[config.mk]
export PLATFORM = asap7
export DESIGN_NAME = keypad_scanner
export DESIGN_NICKNAME = d
export VERILOG_FILES = /design/src/rtl/keypad_pkg.sv /design/src/rtl/keypad_col_timer.sv /design/src/rtl/keypad_scanner.sv
export SDC_FILE = /design/constraint.sdc
export NUM_CORES = 1
export LEC_CHECK = 0
export BUFFER_PORTS_ARGS = -buffer_cell BUFx2_ASAP7_75t_R
export CAP_MARGIN = 20
export CORE_MARGIN = 1.5
export CORE_UTILIZATION = 30
export CORNER = TC
export CTS_CLUSTER_SIZE = 20
export DETAILED_ROUTE_END_ITERATION = 8
export GPL_TIMING_DRIVEN = 0
export PLACE_DENSITY = 0.56
export SYNTH_ARGS = -nofsm -noshare
export SYNTH_HDL_FRONTEND = slang
export SYNTH_SLANG_ARGS = --single-unit
[constraint.sdc]
# times in ps, capacitances in fF
create_clock -name clock -period 950 [get_ports clock]
set_input_delay 95 -clock clock [delete_from_list [all_inputs] [get_ports clock]]
set_output_delay 95 -clock clock [all_outputs]
set_load 2 [all_outputs]
[src/rtl/keypad_pkg.sv]
// Shared types and constants for the 4x4 matrix keypad scanner.
package keypad_pkg;

  localparam int unsigned KP_COLS   = 4;
  localparam int unsigned KP_ROWS   = 4;
  localparam int unsigned KP_CODE_W = 4;
  localparam int unsigned KP_COL_W  = 2;
  localparam int unsigned KP_ROW_W  = 2;

  typedef enum logic [1:0] {
    ST_SCAN     = 2'd0,
    ST_DEBOUNCE = 2'd1,
    ST_HELD     = 2'd2
  } kp_state_e;

  typedef enum logic [1:0] {
    RES_NONE   = 2'd0,
    RES_SINGLE = 2'd1,
    RES_MULTI  = 2'd2
  } kp_result_e;

  // Key code is column-major: column*4 + row.
  function automatic logic [KP_CODE_W-1:0] kp_encode(input logic [KP_COL_W-1:0] col,
                                                      input logic [KP_ROW_W-1:0] row);
    return {col, row};
  endfunction

endpackage

[src/rtl/keypad_col_timer.sv]
// Column scan timing: slot counter, active-low column drive and sample/scan-end strobes.
module keypad_col_timer
  import keypad_pkg::*;
#(
  parameter int unsigned SCAN_DIV = 50000
) (
  input  logic                clk_i,
  input  logic                rst_i,
  output logic [KP_COLS-1:0]  col_out_o,
  output logic [KP_COL_W-1:0] col_idx_o,
  output logic                sample_strobe_o,
  output logic                scan_end_o
);

  localparam int unsigned      CNT_W     = (SCAN_DIV > 1) ? $clog2(SCAN_DIV) : 1;
  localparam logic [CNT_W-1:0] SLOT_LAST = CNT_W'(SCAN_DIV - 1);
  localparam logic [KP_COL_W-1:0] COL_LAST = KP_COL_W'(KP_COLS - 1);

  logic [CNT_W-1:0]    slot_cnt_q, slot_cnt_d;
  logic [KP_COL_W-1:0] col_idx_q, col_idx_d;
  logic [KP_COLS-1:0]  col_out_q;
  logic                sample_strobe_q, scan_end_q;
  logic                slot_last_d;

  always_comb begin
    slot_cnt_d = slot_cnt_q + CNT_W'(1);
    col_idx_d  = col_idx_q;
    if (slot_cnt_q == SLOT_LAST) begin
      slot_cnt_d = '0;
      col_idx_d  = col_idx_q + KP_COL_W'(1);
    end
    slot_last_d = (slot_cnt_d == SLOT_LAST);
  end

  // Strobes are registered one cycle ahead so they line up with the slot's last cycle.
  always_ff @(posedge clk_i) begin
    if (rst_i) begin
      slot_cnt_q      <= '0;
      col_idx_q       <= '0;
      col_out_q       <= 4'b1110;
      sample_strobe_q <= 1'b0;
      scan_end_q      <= 1'b0;
    end else begin
      slot_cnt_q      <= slot_cnt_d;
      col_idx_q       <= col_idx_d;
      col_out_q       <= ~(KP_COLS'(1) << col_idx_d);
      sample_strobe_q <= slot_last_d;
      scan_end_q      <= slot_last_d && (col_idx_d == COL_LAST);
    end
  end

  assign col_out_o       = col_out_q;
  assign col_idx_o       = col_idx_q;
  assign sample_strobe_o = sample_strobe_q;
  assign scan_end_o      = scan_end_q;

endmodule

[src/rtl/keypad_scanner.sv]
// 4x4 active-low keypad scanner: synchronise rows, classify each full scan,
// debounce press/release and hold accepted codes in a one-entry valid/ack buffer.
module keypad_scanner
  import keypad_pkg::*;
#(
  parameter int unsigned SCAN_DIV       = 50000,
  parameter int unsigned DEBOUNCE_SCANS = 4
) (
  input  logic                 clock,
  input  logic                 reset,
  input  logic [KP_ROWS-1:0]   row_in,
  output logic [KP_COLS-1:0]   col_out,
  output logic [KP_CODE_W-1:0] key_code,
  output logic                 key_valid,
  input  logic                 key_ack,
  output logic                 key_held,
  output logic                 key_overrun
);

  localparam int unsigned     DB_W    = $clog2(DEBOUNCE_SCANS + 1);
  localparam logic [DB_W-1:0] DB_LAST = DB_W'(DEBOUNCE_SCANS - 1);

  logic [KP_COL_W-1:0]  col_idx;
  logic                 sample_strobe;
  logic                 scan_end;

  logic [KP_ROWS-1:0]   row_s1_q, row_s2_q;
  logic [1:0]           acc_cnt_q, acc_cnt_d;
  logic [KP_CODE_W-1:0] acc_code_q;

  logic [KP_ROWS-1:0]   lows;
  logic [2:0]           pop;
  logic [2:0]           sum;
  logic [KP_ROW_W-1:0]  row_idx;
  logic [KP_CODE_W-1:0] sample_code;
  logic [KP_CODE_W-1:0] res_code;
  kp_result_e           res;
  logic                 accept_c;

  kp_state_e            state_q;
  logic [KP_CODE_W-1:0] cand_q;
  logic [DB_W-1:0]      db_cnt_q;
  logic [DB_W-1:0]      rel_cnt_q;
  logic                 held_q;

  logic [KP_CODE_W-1:0] key_code_q;
  logic                 key_valid_q;
  logic                 key_overrun_q;

  keypad_col_timer #(
    .SCAN_DIV (SCAN_DIV)
  ) u_col_timer (
    .clk_i           (clock),
    .rst_i           (reset),
    .col_out_o       (col_out),
    .col_idx_o       (col_idx),
    .sample_strobe_o (sample_strobe),
    .scan_end_o      (scan_end)
  );

  always_ff @(posedge clock) begin
    if (reset) begin
      row_s1_q <= '1;
      row_s2_q <= '1;
    end else begin
      row_s1_q <= row_in;
      row_s2_q <= row_s1_q;
    end
  end

  // Classify the current sample merged with what earlier columns of this scan saw.
  always_comb begin
    lows    = ~row_s2_q;
    pop     = '0;
    row_idx = '0;
    for (int r = 0; r < int'(KP_ROWS); r++) begin
      if (lows[r]) begin
        pop     = pop + 3'd1;
        row_idx = KP_ROW_W'(r);
      end
    end
    sample_code = kp_encode(col_idx, row_idx);
    sum         = 3'(acc_cnt_q) + pop;
    acc_cnt_d   = (sum > 3'd2) ? 2'd2 : sum[1:0];
    res_code    = (pop == 3'd1) ? sample_code : acc_code_q;
    if (sum == 3'd0) begin
      res = RES_NONE;
    end else if (sum == 3'd1) begin
      res = RES_SINGLE;
    end else begin
      res = RES_MULTI;
    end
  end

  always_ff @(posedge clock) begin
    if (reset) begin
      acc_cnt_q  <= '0;
      acc_code_q <= '0;
    end else if (sample_strobe) begin
      if (scan_end) begin
        acc_cnt_q  <= '0;
        acc_code_q <= '0;
      end else begin
        acc_cnt_q <= acc_cnt_d;
        if (pop == 3'd1) begin
          acc_code_q <= sample_code;
        end
      end
    end
  end

  always_comb begin
    accept_c = 1'b0;
    if (scan_end && (res == RES_SINGLE)) begin
      if ((state_q == ST_SCAN) && (DEBOUNCE_SCANS == 1)) begin
        accept_c = 1'b1;
      end else if ((state_q == ST_DEBOUNCE) && (res_code == cand_q) && (db_cnt_q == DB_LAST)) begin
        accept_c = 1'b1;
      end
    end
  end

  // Press/release debounce; every transition happens on a scan boundary.
  always_ff @(posedge clock) begin
    if (reset) begin
      state_q   <= ST_SCAN;
      cand_q    <= '0;
      db_cnt_q  <= '0;
      rel_cnt_q <= '0;
      held_q    <= 1'b0;
    end else if (scan_end) begin
      case (state_q)
        ST_SCAN: begin
          if (res == RES_SINGLE) begin
            cand_q <= res_code;
            if (accept_c) begin
              state_q  <= ST_HELD;
              held_q   <= 1'b1;
              db_cnt_q <= '0;
            end else begin
              state_q  <= ST_DEBOUNCE;
              db_cnt_q <= DB_W'(1);
            end
          end
        end
        ST_DEBOUNCE: begin
          if ((res == RES_SINGLE) && (res_code == cand_q)) begin
            if (accept_c) begin
              state_q  <= ST_HELD;
              held_q   <= 1'b1;
              db_cnt_q <= '0;
            end else begin
              db_cnt_q <= db_cnt_q + DB_W'(1);
            end
          end else begin
            state_q  <= ST_SCAN;
            db_cnt_q <= '0;
          end
        end
        ST_HELD: begin
          if (res == RES_NONE) begin
            if (rel_cnt_q == DB_LAST) begin
              state_q   <= ST_SCAN;
              held_q    <= 1'b0;
              rel_cnt_q <= '0;
            end else begin
              rel_cnt_q <= rel_cnt_q + DB_W'(1);
            end
          end else begin
            rel_cnt_q <= '0;
          end
        end
        default: begin
          state_q   <= ST_SCAN;
          held_q    <= 1'b0;
          db_cnt_q  <= '0;
          rel_cnt_q <= '0;
        end
      endcase
    end
  end

  // One-entry output buffer; an ack in the accept cycle frees room for the new code.
  always_ff @(posedge clock) begin
    if (reset) begin
      key_code_q    <= '0;
      key_valid_q   <= 1'b0;
      key_overrun_q <= 1'b0;
    end else if (accept_c) begin
      if (!key_valid_q || key_ack) begin
        key_code_q  <= res_code;
        key_valid_q <= 1'b1;
      end else begin
        key_overrun_q <= 1'b1;
      end
    end else if (key_ack && key_valid_q) begin
      key_valid_q <= 1'b0;
    end
  end

  assign key_code    = key_code_q;
  assign key_valid   = key_valid_q;
  assign key_held    = held_q;
  assign key_overrun = key_overrun_q;

endmodule
==> results of run 1 <==
==> cells in the final DEF, fill, tap and decap left out <==
| cell type | count |
|---|---|
| DFFHQNx1 | 57 |
| INVx1 | 42 |
| BUFx2 | 27 |
| NOR2x1 | 23 |
| OR3x1 | 17 |
| AND2x2 | 17 |
| NAND2x1 | 16 |
| AO21x1 | 12 |
| OA211x2 | 11 |
| AND3x1 | 11 |
| XNOR2x2 | 9 |
| BUFx4 | 9 |
| OA21x2 | 8 |
| AND4x1 | 7 |
| AOI21x1 | 7 |
| OR2x2 | 7 |
| XOR2x2 | 5 |
| OR4x1 | 5 |
| AO221x1 | 4 |
| OR5x1 | 4 |
| AO22x1 | 4 |
| OAI21x1 | 4 |
| AOI221x1 | 3 |
| AND5x1 | 3 |
| BUFx4f | 3 |
| NOR3x1 | 2 |
| BUFx24 | 2 |
| AOI211x1 | 1 |
| OA22x2 | 1 |
| OR3x2 | 1 |
| NAND2x2 | 1 |
| AND4x2 | 1 |
| AND3x2 | 1 |
| INVx3 | 1 |
| BUFx10 | 1 |
==> cell type report <==
type / count / area share [%]
multi-input combinational: 185 / 43.6
clock buffer: 15 / 5.25
clock inverter: 1 / 0.163
sequential: 57 / 37.1
buffer: 10 / 1.63
inverter: 42 / 4.11
timing repair buffer: 17 / 2.77
tap: 82 / 5.34
==> worst max-delay path: cells and delay by family (launching register included) <==
kind | cells | cell delay [ps]
simple gates | 7 | 324
flops | 1 | 72
xor+xnor | 1 | 34
==> sequential cells by signal, indices dropped and copies added (netlist names) <==
| register | count |
|---|---|
| acc_cnt_q | 2 |
| acc_code_q | 4 |
| cand_q | 4 |
| db_cnt_q | 3 |
| key_code | 4 |
| key_held | 1 |
| key_overrun | 1 |
| key_valid | 1 |
| rel_cnt_q | 3 |
| row_s1_q | 4 |
| row_s2_q | 4 |
| state_q | 2 |
| u_col_timer.col_idx_o | 2 |
| u_col_timer.col_out_o | 4 |
| u_col_timer.sample_strobe_o | 1 |
| u_col_timer.scan_end_o | 1 |
| u_col_timer.slot_cnt_q | 16 |
==> metrics by stage <==
stage | utilization (%) | cell area [µm²] | hold slack [ps] | total power (W) | setup slack (ps)
2_1_floorplan | - | 38.7 | 45.7 | 0.0000814 | 525
3_3_place_gp | 33.7 | 42.3 | 46.0 | 0.0000828 | 505
3_5_place_dp | 33.7 | 42.3 | 46.1 | 0.0000828 | 505
4_1_cts | 35.6 | 44.7 | 43.5 | 0.000157 | 507
5_1_grt | 35.6 | 44.7 | 44.2 | 0.000159 | 496
6_report | 35.6 | 44.7 | 44.3 | 0.000155 | 505
==> power breakdown <==
group | switching (W) | total, W | internal [W]
clock | 0.0000272 | 0.0000755 | 0.0000484
sequential | 0.000000841 | 0.0000722 | 0.0000714
combinational | 0.00000417 | 0.00000768 | 0.00000348
==> metal layers <==
metal,wire (µm),GRT usage (%),share of wire [%]
M6,0,0,0
M5,14,1.44,2.2
M7,0,0,0
M3,289,7.26,46
M2,282,8.71,45
M4,42,1.57,6.7
==> cells by family after synthesis <==
logic type      share of synthesized area [%]
xor+xnor                                 5.80
flops                                    43.0
buf+inv                                  6.63
compound gates                           16.7
simple gates                             27.9
==> worst paths after layout <==
| path | start | to | slack (ps) | cells past startpoint |
|---|---|---|---|---|
| setup / recovery | u_col_timer.slot_cnt_q[1]$_SDFF_PP0_ | u_col_timer.scan_end_o$_SDFF_PP0_ | 505 | 8 |
| hold / removal | row_s1_q[0]$_SDFF_PP1_ | row_s2_q[0]$_SDFF_PP1_ | 44 | 1 |
| setup reg to reg | u_col_timer.slot_cnt_q[1]$_SDFF_PP0_ | u_col_timer.scan_end_o$_SDFF_PP0_ | 505 | 8 |
| hold reg to reg | row_s1_q[0]$_SDFF_PP1_ | row_s2_q[0]$_SDFF_PP1_ | 44 | 1 |
==> flow_summary.ini, run 1 <==
[clock_network]
path_clk_slew_ps = 21
worstSkewPairLatency_ps = 61
clkSinkCount = 57
cts_buffers = 9
cts_root_buf = BUFx4
cts_tree = built
post-cts-setup-buffers = 0
cts_hold_buf = 0
cts-htree-levels = 3
cts_resized = 0
clockBufferDepth = 2

[placement]
dp_cells = 393
gp_congestion = 0.515
io_buffers = 17
dp_hpwl_um = 456

[detailed_routing]
firstDrtPassIters = 2
routed_wl_um = 629
drt_iter0_drc = 34
num_vias = 2468
wl_per_cell_um = 1.54
drtAntennaViolNets = 0
drc = 0
viasPerCell = 6.03

[die]
dieHeight_um = 14.4
row_count = 41
start_util_pct = 30.8
num_io_pins = 18
die-area_um2 = 206
core_region_area_um2 = 126
die_x_um = 14.4

[synth]
netlist_area_um2 = 38.7
avgSynthCellArea_um2 = 0.132
synth-seq-area-share_pct = 43.0
ys_types = 30
synth_common_cells = 57 x DFFHQNx1, 42 x INVx1, 23 x NOR2x1, 17 x AND2x2, 17 x OR3x1
yosys_warnings = 1
syn_nets = 301
async_flop_share_pct = 0
ys_seq_elements = 57
synth.top_cell.area_share_pct = 43.0
synth.most_common_cell = DFFHQNx1
synth_area_leaders = DFFHQNx1 43%, NOR2x1 5.2%, INVx1 4.7%
synth-main-ff-cell = DFFHQNx1
yosysTopAreaCell = DFFHQNx1
netlist_instances = 294

[layout]
num-fill-cells = 595
syn2layout_area_growth_pct = 15.6
final_cells = 409
multiInputGateArea_um2 = 19.5
regArea_um2 = 16.6
antennaDiodeCount = 0
nets = 329
drive_gt1_share_pct = 32.1

[sta]
period_needed_ps = 445
fin_tns_setup_ps = 0
setup_violations = 0
max_freq_ghz = 2.25
rsz0062_at_grt = no
slew_violations = 0
worst_slew_pin_slew_ps = 62.1
finalClockSkew_ps = 4.97
finalCritPeriodShare_pct = 46.8
hold_viol_final = 0
max_slew_margin_pct = 80.6

[power]
p_per_area_nw_per_um2 = 3470
leakage_nw = 40.8
ir_drop_uv = 729

[job]
max-cap-violations = 0

[global_routing]
grt.total_usage_pct = 3.87
grt_pass1_wl_um = 1050
grt_max_degree = 11
grt_pass1_vias = 2347
grt.overflow.total = 0

[run_status]
status = finished, final reports clean

[worst_setup_path]
crit_type = reg2reg
start_kind = flip-flop
cp_slowest_cell = DFFHQNx1
max_stage_delay_ps = 72
endpoint_kind = flip-flop
cpMostUsedCell = OR3x1
cp_cell_sequence = OR5x1 -> OR4x1 -> OR3x1 -> OR3x1 -> OR3x2 -> XNOR2x2 -> AND4x2 -> AND3x2
crit_required_ps = 999
cp_max_fo = 6
worstPathArrival_ps = 493

[worst_hold_path]
hold_class = reg2reg
Note: power is estimated with default switching activity, not from simulation.
==> run 2, diff against run 1 <==
clock period = 415 ps   (was 950 ps; I/O delays follow)
==> flow_summary.ini, run 2 (synthesis results as in run 1) <==
[die]
die_x_um = 14.4
core_region_area_um2 = 126
start_util_pct = 30.8
die-area_um2 = 206
row_count = 41
num_io_pins = 18
dieHeight_um = 14.4

[layout]
final_cells = 421
syn2layout_area_growth_pct = 18.2
num-fill-cells = 597
drive_gt1_share_pct = 35.1
largest_reg_flops = 16
nets = 341
final_util_pct = 36.4
antennaDiodeCount = 0
final_cell_mix = 56 x DFFHQNx1, 42 x INVx1, 28 x BUFx2
top_register = u_col_timer.slot_cnt_q
final_common_cell = DFFHQNx1

[global_routing]
grt_pass1_wl_um = 1060
grt.overflow.total = 0
grt.total_usage_pct = 3.86
grt_pass1_vias = 2338
grt_max_degree = 11

[worst_setup_path]
cp_cell_sequence = OR5x1 -> OR4x1 -> OR3x1 -> OR3x1 -> OR3x2 -> XNOR2x2 -> AND4x2 -> AND3x2
max_stage_delay_ps = 68
crit_type = reg2reg
path_buf_inv = 0
start_kind = flip-flop
worstPathArrival_ps = 456
critPathTopFamily = simple AND/OR/NAND/NOR gates
cp_slowest_cell = DFFHQNx1
startpoint = u_col_timer.slot_cnt_q[2]$_SDFF_PP0_
cpMostUsedCell = OR3x1
crit_required_ps = 463
cp_max_fo = 5
r2r-start = u_col_timer.slot_cnt_q[2]$_SDFF_PP0_
endpoint_kind = flip-flop

[power]
power_w = 0.000344
leakage_nw = 42.7
ir_drop_uv = 1540
p_per_area_nw_per_um2 = 7520

[clock_network]
clkSinkCount = 57
worstSkewPairLatency_ps = 61
cts_root_buf = BUFx4
path_clk_slew_ps = 22
cts-htree-levels = 3
cts_buffers = 9
cts_tree = built
clockBufferDepth = 2

[placement]
place_ws_ps = -29.8
dp_hpwl_um = 462
gp_congestion = 0.515
dp_cells = 393
io_buffers = 17

[run_status]
status = finished, final reports clean

[sta]
max_freq_ghz = 2.45
worst_slew_pin_slew_ps = 60.7
hold_viol_final = 0
fin_ws_ps = 6.69
finalClockSkew_ps = 4.68
fin_tns_setup_ps = 0
setup_violations = 0
max_slew_margin_pct = 81.0
slew_violations = 0
finalCritPeriodShare_pct = 98.4
period_needed_ps = 408

[detailed_routing]
drtAntennaViolNets = 0
drt_iter0_drc = 18
routed_wl_um = 638
firstDrtPassIters = 3
wl_per_cell_um = 1.52
num_vias = 2568
viasPerCell = 6.10
drc = 0

[job]
max-cap-violations = 0

[worst_hold_path]
hold_class = in2reg
hold_path_startpoint = reset
## run 2: layer usage
metal  global-route usage, %  routed length (µm)  vias up
M1                         -                   -     1077
M2                      8.88                 283     1387
M3                      7.16                 301       88
M4                      1.50                  38       16
M5                      1.40                  14        0
M6                         0                   0        0
M7                         0                   0        -
## run 2: path summary, 6_finish.rpt
path	endpoint	slack, ps	depth (start not counted)
max	u_col_timer.scan_end_o$_SDFF_PP0_	7	8
min	u_col_timer.col_idx_o[0]$_SDFF_PP0_	1	2
max reg2reg	u_col_timer.scan_end_o$_SDFF_PP0_	7	8
min reg2reg	row_s2_q[0]$_SDFF_PP1_	44	1
## run 2: report_power, final
part	total, W	switching (W)	internal [W]
Clock	0.000159	0.0000616	0.0000970
Sequential	0.000165	0.00000121	0.000163
Combinational	0.0000206	0.0000109	0.00000961
Total	0.000344	0.0000737	0.000270
## run 2: what timing repair did
| action | 4_1_cts | 5_1_grt |
|---|---|---|
| endpoints found under the hold margin | 0 | 4 |
| endpoints found under the setup margin | 5 | 5 |
| pin swaps | 3 | 0 |
| hold buffers | 0 | 4 |
| gates resized for setup | 3 | 4 |
| setup buffers | 5 | 3 |
## run 2: stage by stage
step / cell area (µm²) / hold WS [ps]
finish: 45.7 / 1.42
global route: 45.7 / 0.999
CTS: 45.1 / 0.572
detailed placement: 42.3 / 46.1
global placement: 42.3 / 46.0
floorplan: 38.7 / 40.2
## run 2: layout make-up
cell class                 count  area [µm²]  share of cell area [%]
clock buffer                  14        2.04                    4.46
inverter                      42        1.84                    4.02
tap                           82        2.39                    5.23
multi-input combinational    185        19.6                    42.9
clock inverter                 2       0.146                   0.319
buffer                        10       0.816                    1.79
sequential                    57        16.6                    36.4
timing repair buffer          29        2.23                    4.88
